$ cat src/rtl/nor_array_if.sv
// Bus bundle for nor_array: gate inputs and freeze control toward the block,
// gate outputs and status back from it.
interface nor_array_if #(
  parameter int CHANNELS = 4,
  parameter int FANIN    = 3
);
  logic                        hold;
  logic [CHANNELS*FANIN-1:0]   a;
  logic [CHANNELS-1:0]         y;
  logic                        chg;
  logic                        settled;

  modport master (
    output hold,
    output a,
    input  y,
    input  chg,
    input  settled
  );

  modport slave (
    input  hold,
    input  a,
    output y,
    output chg,
    output settled
  );
endinterface

$ cat src/rtl/nor_array.sv
// Bank of CHANNELS independent FANIN-input NOR gates with a DEPTH-stage
// clocked propagation delay. Inputs are captured on the falling edge and the
// delay line advances on the rising edge, so a DEPTH=1 instance behaves like a
// classic half-cycle gate. A freeze input stalls the whole block, and change /
// settle status lets a cluster of these be stepped and observed as one unit.
module nor_array #(
  parameter int                  CHANNELS      = 4,
  parameter int                  FANIN         = 3,
  parameter int                  DEPTH         = 1,
  parameter logic [CHANNELS-1:0] IV            = '0,
  parameter int                  SETTLE_CYCLES = 4
) (
  input  logic      clk,
  input  logic      rst,
  nor_array_if.slave bus
);

  localparam int                CNT_W   = $clog2(SETTLE_CYCLES + 1);
  localparam logic [CNT_W-1:0]  CNT_MAX = CNT_W'(SETTLE_CYCLES);
  localparam logic [CNT_W-1:0]  CNT_ONE = CNT_W'(1);

  // Quiet-time counter step: counts up and parks at the settle threshold.
  function automatic logic [CNT_W-1:0] sat_inc(input logic [CNT_W-1:0] v);
    return (v == CNT_MAX) ? v : v + CNT_ONE;
  endfunction

  logic [CHANNELS-1:0] nor_p0;
  logic [CHANNELS-1:0] s0_p0;
  logic [CHANNELS-1:0] pipe_p [1:DEPTH];
  logic [CHANNELS-1:0] src_p  [1:DEPTH];
  logic                y_chg;
  logic                chg_q;
  logic [CNT_W-1:0]    cnt_q;

  // Per-channel NOR of that channel's own input slice only.
  always_comb begin
    nor_p0 = '0;
    for (int c = 0; c < CHANNELS; c++) begin
      nor_p0[c] = ~|bus.a[c*FANIN +: FANIN];
    end
  end

  // Stage 0: falling-edge capture of the gate outputs.
  always_ff @(negedge clk or posedge rst) begin
    if (rst) begin
      s0_p0 <= IV;
    end else if (!bus.hold) begin
      s0_p0 <= nor_p0;
    end
  end

  // Source of each rising-edge stage: stage 1 takes the capture register,
  // every later stage takes its predecessor.
  assign src_p[1] = s0_p0;
  for (genvar k = 2; k <= DEPTH; k++) begin : g_src
    assign src_p[k] = pipe_p[k-1];
  end

  // The value about to land on y differs from the one currently shown.
  always_comb y_chg = (src_p[DEPTH] != pipe_p[DEPTH]);

  // Stages 1..DEPTH: rising-edge delay line plus change/settle bookkeeping.
  always_ff @(posedge clk or posedge rst) begin
    if (rst) begin
      for (int k = 1; k <= DEPTH; k++) begin
        pipe_p[k] <= IV;
      end
      chg_q <= 1'b0;
      cnt_q <= '0;
    end else if (bus.hold) begin
      chg_q <= 1'b0;
    end else begin
      for (int k = 1; k <= DEPTH; k++) begin
        pipe_p[k] <= src_p[k];
      end
      chg_q <= y_chg;
      cnt_q <= y_chg ? '0 : sat_inc(cnt_q);
    end
  end

  assign bus.y       = pipe_p[DEPTH];
  assign bus.chg     = chg_q;
  assign bus.settled = (cnt_q == CNT_MAX);

endmodule

$ cat src/flat_wrapper.sv
// flat-port wrapper written by rule: the top's interface ports become plain ports
module nor_array_flat 
#(
  parameter int                  CHANNELS      = 4,
  parameter int                  FANIN         = 3,
  parameter int                  DEPTH         = 1,
  parameter logic [CHANNELS-1:0] IV            = '0,
  parameter int                  SETTLE_CYCLES = 4
)
  (clk, rst, bus_hold, bus_a, bus_y, bus_chg, bus_settled);
  nor_array_if #(.CHANNELS(CHANNELS), .FANIN(FANIN)) bus_i ();
  input  logic clk;
  input  logic rst;
  input wire logic [$bits(bus_i.hold)-1:0] bus_hold;
  input wire logic [$bits(bus_i.a)-1:0] bus_a;
  output wire logic [$bits(bus_i.y)-1:0] bus_y;
  output wire logic [$bits(bus_i.chg)-1:0] bus_chg;
  output wire logic [$bits(bus_i.settled)-1:0] bus_settled;
  assign bus_i.hold = bus_hold;
  assign bus_i.a = bus_a;
  assign bus_y = bus_i.y;
  assign bus_chg = bus_i.chg;
  assign bus_settled = bus_i.settled;
  nor_array #(.CHANNELS(CHANNELS), .FANIN(FANIN), .DEPTH(DEPTH), .IV(IV), .SETTLE_CYCLES(SETTLE_CYCLES)) u_core (.clk(clk), .rst(rst), .bus(bus_i));
endmodule
$ cat config.mk
export PLATFORM = asap7
export DESIGN_NAME = nor_array_flat
export DESIGN_NICKNAME = d
export VERILOG_FILES = /design/src/rtl/nor_array_if.sv /design/src/rtl/nor_array.sv /design/src/flat_wrapper.sv
export SDC_FILE = /design/constraint.sdc
export NUM_CORES = 1
export LEC_CHECK = 0
export ABC_AREA = 1
export CORE_MARGIN = 1
export CORE_UTILIZATION = 30
export CORNER = TC
export DETAILED_ROUTE_END_ITERATION = 10
export DONT_BUFFER_PORTS = 1
export PLACE_DENSITY_LB_ADDON = 0.12
export SLEW_MARGIN = 20
export SYNTH_ARGS = -nofsm -noshare
export SYNTH_HDL_FRONTEND = slang
export SYNTH_SLANG_ARGS = --single-unit
$ cat constraint.sdc
# times in ps, capacitances in fF
create_clock -name clk -period 480 [get_ports clk]
set_input_delay 96 -clock clk [delete_from_list [all_inputs] [get_ports clk]]
set_output_delay 96 -clock clk [all_outputs]
set_load 10 [all_outputs]
Yosys cells after proc, flatten, opt, wreduce, memory -nomap -nowiden
Index checks and enable logic that the tools add are counted.
{"block": "op_classes", "eq_ne": 3, "n_bitwise": 1, "reduce_logical": 9, "add_sub_neg": 1, "muxes": 3}
{"cell": "3-bit OR reduction", "count": 4}
{"cell": "3-bit 2-to-1 mux", "count": 2}
{"cell": "1-bit logical NOT", "count": 4}
{"cell": "4-bit inequality test", "count": 1}
{"cell": "3-bit by 1-bit adder with 3-bit output, second input constant", "count": 1}
{"cell": "3-bit equality test, second input constant", "count": 1}
{"cell": "2-bit by 1-bit inequality test with 1-bit output, second input constant", "count": 1}
{"cell": "2-bit AND reduction", "count": 1}
{"cell": "1-bit 2-to-1 mux", "count": 1}
{"cell": "1-bit NOT", "count": 1}
{"block": "totals", "word_cells": 21, "reg_bits": 12, "output_inout_bits": 6}

Depth between registers and ports, before layout
Gate-level depths: netlist of run 1.
{"block": "depth", "ltp_word": 3, "depth_mapped": 6, "depth_no_buf": 5}

==> results_dict.tcl, run 1 <==
set metrics [dict create \
    grt-ovfl-total 0 \
    crit_chain "XNOR2x1 > NAND2x2 > NOR2x2 > AOI21x1 > OAI21x1" \
    critPathRequiredTime_ps 506 \
    multi_input_area_um2 4.374 \
    tritoncts "done" \
    diodes 0 \
    route.m4.wl_um 15 \
    fin_skew_ps 15.61 \
    cp_slowest_cell "DFFASRHQNx1" \
    critical_path_class "reg2reg" \
    cp.arrival_ps 473 \
    yosysWarnings 1 \
    slew_headroom_pct 65.37 \
    dr.pass1.iters 2 \
    clockBufferDepth 2 \
    grt_first_pass_wirelength_um 265 \
    grt_max_degree 16 \
    crit_path_end_kind "flop" \
    dieArea_um2 59.24 \
    port-buffer-count 0 \
    num_rows 20 \
    finalSetupTns_ps 0 \
    drcViolationCount 0 \
    postCtsHoldBufs 0 \
    finalHoldViolCount 0 \
    powerDensity_nw_per_um2 7988 \
    gp_congestion 0.4597 \
    setup_viol 0 \
    outcome "finished clean" \
    p_leak_uw 0.006362 \
    numCtsBuffers 3 \
    regArea_um2 4.549 \
    fp.dieH_um 7.697 \
    maxCapViolations 0 \
    seq_area_frac_synth_pct 46.71 \
    layout_commonest_cell "INVx1" \
    cts-resized-gates 0 \
    holdCritPathClass "in2reg" \
    netlist-cell-type-count 17 \
    boundaryPins 21 \
    layout_common_cells "INVx1 (13), DFFASRHQNx1 (12), TIEHIx1 (12)" \
    stdcell_count 119 \
    dp_cells 112 \
    critPathBufInv 0 \
    syn2layout_area_growth_pct 19.92 \
    syn_avg_cell_area_um2 0.1546 \
    worstMarginPinSlew_ps 110.8 \
    nets 95 \
    grt_pass1_vias 595 \
    final_max_slew_viol_count 0 \
    clock_latency_ps 54 \
    critPathMaxFanout 4 \
    clkSlewWorstSetupHoldPaths_ps 26 \
    core-area_um2 30.62 \
    viasPerCell 4.941 \
    num_vias 588 \
    grt.total_usage_pct 3.778 \
    ys_ff_latch 12 \
    total_power_uw 93.29 \
    synth.cell_area_um2 9.739 \
    wl_m2_um 62 \
    drt-initial-drc-count 22 \
    grt_setup_unrepaired "no" \
    critPathTopFamily "flip-flops" \
    wl_per_cell_um 1.311 \
    start_kind "flop" \
    syn_inst 63 \
    cts_setup_buffers 0 \
    detail-route-antenna-nets 0 \
    root_buffer "BUFx2" \
    fillers 168 \
    drive_gt1_share_pct 13.92 \
    ir_drop_mv 3.851 \
    slowest_delay_ps 73 \
    wirelength_um 156 \
    initial_core_util_pct 31.81 \
    cts_htree_levels 1 \
    hpwlAfterDp_um 131.6 \
    die_x_um 7.697 \
    wl_m3_um 64 \
    cts_sinks 12 \
]
through the flow:
| stage | setup slack (ps) | area, um2 | util, % | hold slack (ps) |
|---|---|---|---|---|
| 6_report | 32.84 | 11.68 | 38.14 | 49.26 |
| 5_1_grt | 26.97 | 11.68 | 38.14 | 45.90 |
| 4_1_cts | 32.55 | 11.68 | 38.14 | 47.20 |
| 3_5_place_dp | 37.43 | 11.15 | 36.43 | 66.48 |
| 3_3_place_gp | 37.22 | 11.15 | 36.43 | 66.00 |
| 2_1_floorplan | 23.88 | 10.22 | - | 64.32 |
routing by layer:
layer	vias up	GRT usage, %	share of wire (%)
M7	-	0	0
M6	0	0	0
M5	0	3.030	8.3
M4	13	1.555	9.6
M3	39	6.337	41
M2	323	7.933	40
M1	213	-	-
cell families (layout without fill, tap and decap cells):
group                  count (synthesis)  count (layout)  share of synthesized area [%]
AND/OR/NAND/NOR                       17              17                          19.61
XOR/XNOR                               5               5                          8.832
buffers and inverters                 13              18                          7.934
flip-flops                            12              12                          46.71
other                                  1              12                         0.4491
AO/OA/AOI/OAI                         15              15                          16.47
where the power goes:
group	switching, uW	internal (uW)	leakage [uW]	total (uW)
Sequential	5.86	27.8	0.00186	33.7
Combinational	21.5	10.5	0.00395	32.0
Clock	12.9	14.7	0.000546	27.6
Total	40.2	53.0	0.00636	93.3
path summary, 6_finish.rpt:
kind | from | end | slack [ps] | cells past startpoint
setup / recovery | u_core.s0_p0[1]$_DFFE_NP0N_ | u_core.cnt_q[2]$_DFFE_PP0P_ | 33 | 5
hold / removal | bus_hold | u_core.bus.chg$_DFF_PP0_ | 49 | 1
setup reg to reg | u_core.s0_p0[1]$_DFFE_NP0N_ | u_core.cnt_q[2]$_DFFE_PP0P_ | 33 | 5
hold reg to reg | u_core.s0_p0[3]$_DFFE_NP0N_ | u_core.s0_p0[3]$_DFFE_NP0N_ | 66 | 1
max in group asynchronous | rst | u_core.s0_p0[0]$_DFFE_NP0N_ | 168 | 1
min in group asynchronous | rst | u_core.bus.y[1]$_DFFE_PP0N_ | 54 | 1
state kept, by name, indices dropped and copies added (netlist names):
name and flops:
u_core.bus.y 4, u_core.bus.chg 1, u_core.cnt_q 3, u_core.s0_p0 4
cells in the mapped netlist:
library cell	n	area share, %
INVx5	1	1.0
BUFx3	1	0.90
DFFASRHQNx1	12	47
TIEHIx1	1	0.45
OAI21x1	6	7.2
XNOR2x2	1	1.6
OR4x1	4	4.2
BUFx6f	1	1.5
AOI21x1	4	4.8
NAND2x2	2	3.0
INVx1	10	4.5
NAND2x1	1	0.90
NOR2x1	6	5.4
XNOR2x1	4	7.2
NOR2x2	3	4.5
NAND3x1	1	1.6
AO21x1	5	4.5
final cells by class:
| type | instances | share of cell area, % |
|---|---|---|
| Tap cell | 40 | 9.987 |
| Sequential cell | 12 | 38.95 |
| Multi-Input combinational cell | 37 | 37.45 |
| Clock buffer | 4 | 3.371 |
| Tie cell | 12 | 4.494 |
| Clock inverter | 4 | 1.498 |
| Inverter | 10 | 4.245 |
No activity file was read; power rests on OpenSTA's default activity.
==> run 2, diff against run 1 <==
MAX_ROUTING_LAYER = M5   (was default)
==> run 2 against run 1 <==
- cell area is the same
- critical path depth stayed put
- wire length grew 1.3%
==> results_dict.tcl, run 2 (same netlist as run 1, synthesis figures left out) <==
set metrics [dict create \
    outcome "finished clean" \
    wirelength_um 158 \
    holdPathStages 1 \
    diodes 0 \
    viasPerCell 5.017 \
    fillers 173 \
    dr.pass1.iters 1 \
    postCtsHoldBufs 0 \
    worstMarginPinSlew_ps 110.5 \
    final_cell_area_um2 11.68 \
    cts_setup_buffers 0 \
    finalHoldViolCount 0 \
    maxCapViolations 0 \
    drcViolationCount 0 \
    initial_core_util_pct 31.81 \
    boundaryPins 21 \
    critPathTopFamily "flip-flops" \
    cts_htree_levels 1 \
    critPathRequiredTime_ps 506 \
    p_sw_share_pct 43.20 \
    min-delay-start "bus_hold" \
    nets 95 \
    cp_slowest_cell "DFFASRHQNx1" \
    grt_first_pass_wirelength_um 263 \
    slowest_delay_ps 73 \
    cts-resized-gates 0 \
    tritoncts "done" \
    cts_sinks 12 \
    wl_per_cell_um 1.328 \
    reg2reg_depth 5 \
    port-buffer-count 0 \
    critPathMaxFanout 4 \
    crit_path_end_kind "flop" \
    core-area_um2 30.62 \
    p_leak_uw 0.006362 \
    placed_cell_area_um2 11.15 \
    fp.dieH_um 7.697 \
    regArea_um2 4.549 \
    critical_path_class "reg2reg" \
    num_rows 20 \
    finalSetupTns_ps 0 \
    start_kind "flop" \
    grt-ovfl-total 0 \
    clkSlewWorstSetupHoldPaths_ps 25 \
    setup_viol 0 \
    switchingPower_uw 40.34 \
    pwr-share-clk_pct 29.7 \
    cp.arrival_ps 473 \
    powerDensity_nw_per_um2 7995 \
    syn2layout_area_growth_pct 19.92 \
    num_vias 597 \
    final_max_slew_viol_count 0 \
    grt.total_usage_pct 4.743 \
    seqPwrFrac_pct 36.1 \
    crit_chain "XNOR2x1 > NAND2x2 > NOR2x2 > AOI21x1 > OAI21x1" \
    layout_commonest_cell "INVx1" \
    critPathBufInv 0 \
    fin_skew_ps 15.16 \
    grt_pass1_vias 589 \
    slew_headroom_pct 65.48 \
    worstReg2RegStart "u_core.s0_p0[1]$_DFFE_NP0N_" \
    worstHoldEndpoint "u_core.bus.chg$_DFF_PP0_" \
    die_x_um 7.697 \
    drive_gt1_share_pct 13.92 \
    ir_drop_mv 3.658 \
    drt-initial-drc-count 0 \
    numCtsBuffers 3 \
    dieArea_um2 59.24 \
    rr_endpoint "u_core.cnt_q[2]$_DFFE_PP0P_" \
    layout_common_cells "INVx1 (13), DFFASRHQNx1 (12), TIEHIx1 (12)" \
    cell_internal_pwr_uw 53.03 \
    hpwlAfterDp_um 131.4 \
    holdCritPathClass "in2reg" \
    r2r_slack_ps 33 \
    grt_max_degree 16 \
    clockBufferDepth 2 \
    gp_congestion 0.5018 \
    combPwrFrac_pct 34.2 \
    root_buffer "BUFx2" \
    multi_input_area_um2 4.374 \
    grt_setup_unrepaired "no" \
    clock_latency_ps 54 \
    detail-route-antenna-nets 0 \
]
## run 2: cell counts in the layout (fill, tap and decap cells not counted)
Identical to the previous run, type by type.
## run 2: power by group through the flow
stage               logic, uW  registers (uW)  clock network (uW)
finish                   31.9            33.7                27.7
global route             33.2            34.1                29.4
CTS                      32.1            33.8                28.1
detailed placement       32.2            34.2                2.36
global placement         32.0            34.2                2.36
floorplan                31.7            33.6                2.36
## run 2: worst max path at each step
stage / from / end / slack, ps / depth (start not counted)
final: u_core.s0_p0[1]$_DFFE_NP0N_ / u_core.cnt_q[2]$_DFFE_PP0P_ / 33 / 5
after global routing: u_core.s0_p0[1]$_DFFE_NP0N_ / u_core.cnt_q[2]$_DFFE_PP0P_ / 28 / 5
after CTS: u_core.s0_p0[1]$_DFFE_NP0N_ / u_core.cnt_q[2]$_DFFE_PP0P_ / 33 / 5
after detailed placement: u_core.s0_p0[1]$_DFFE_NP0N_ / u_core.cnt_q[2]$_DFFE_PP0P_ / 37 / 5
after global placement: u_core.s0_p0[1]$_DFFE_NP0N_ / u_core.cnt_q[2]$_DFFE_PP0P_ / 37 / 5
after floorplan: bus_hold / u_core.s0_p0[0]$_DFFE_NP0N_ / 24 / 4
## run 2: cell type report
type,instances,area share (%)
clock buffers,4,3.371
well taps,40,9.987
tie cells,12,4.494
clock inverters,4,1.498
multi-input cells,37,37.45
inverters,10,4.245
flip-flops and latches,12,38.95
## run 2: metrics by stage
stage                     worst slack (ps)  power (uW)  hold WS (ps)  utilization (%)  instances
after floorplan                      23.88       67.60         64.32                -         74
after global placement               37.17       68.59         66.00            36.43        112
after detailed placement             37.30       68.79         67.44            36.43        112
after CTS                            32.54       93.97         48.34            38.14        119
after global routing                 28.24       96.66         46.62            38.14        119
final                                32.68       93.38         50.10            38.14        119
## run 2: metal layers
| layer | GRT usage (%) | share of wire, % | routed length, um |
|---|---|---|---|
| M2 | 7.746 | 42 | 66 |
| M3 | 6.603 | 42 | 67 |
| M4 | 1.131 | 7.6 | 12 |
| M5 | 2.525 | 7.0 | 11 |
| M6 | - | 0 | 0 |
| M7 | - | 0 | 0 |
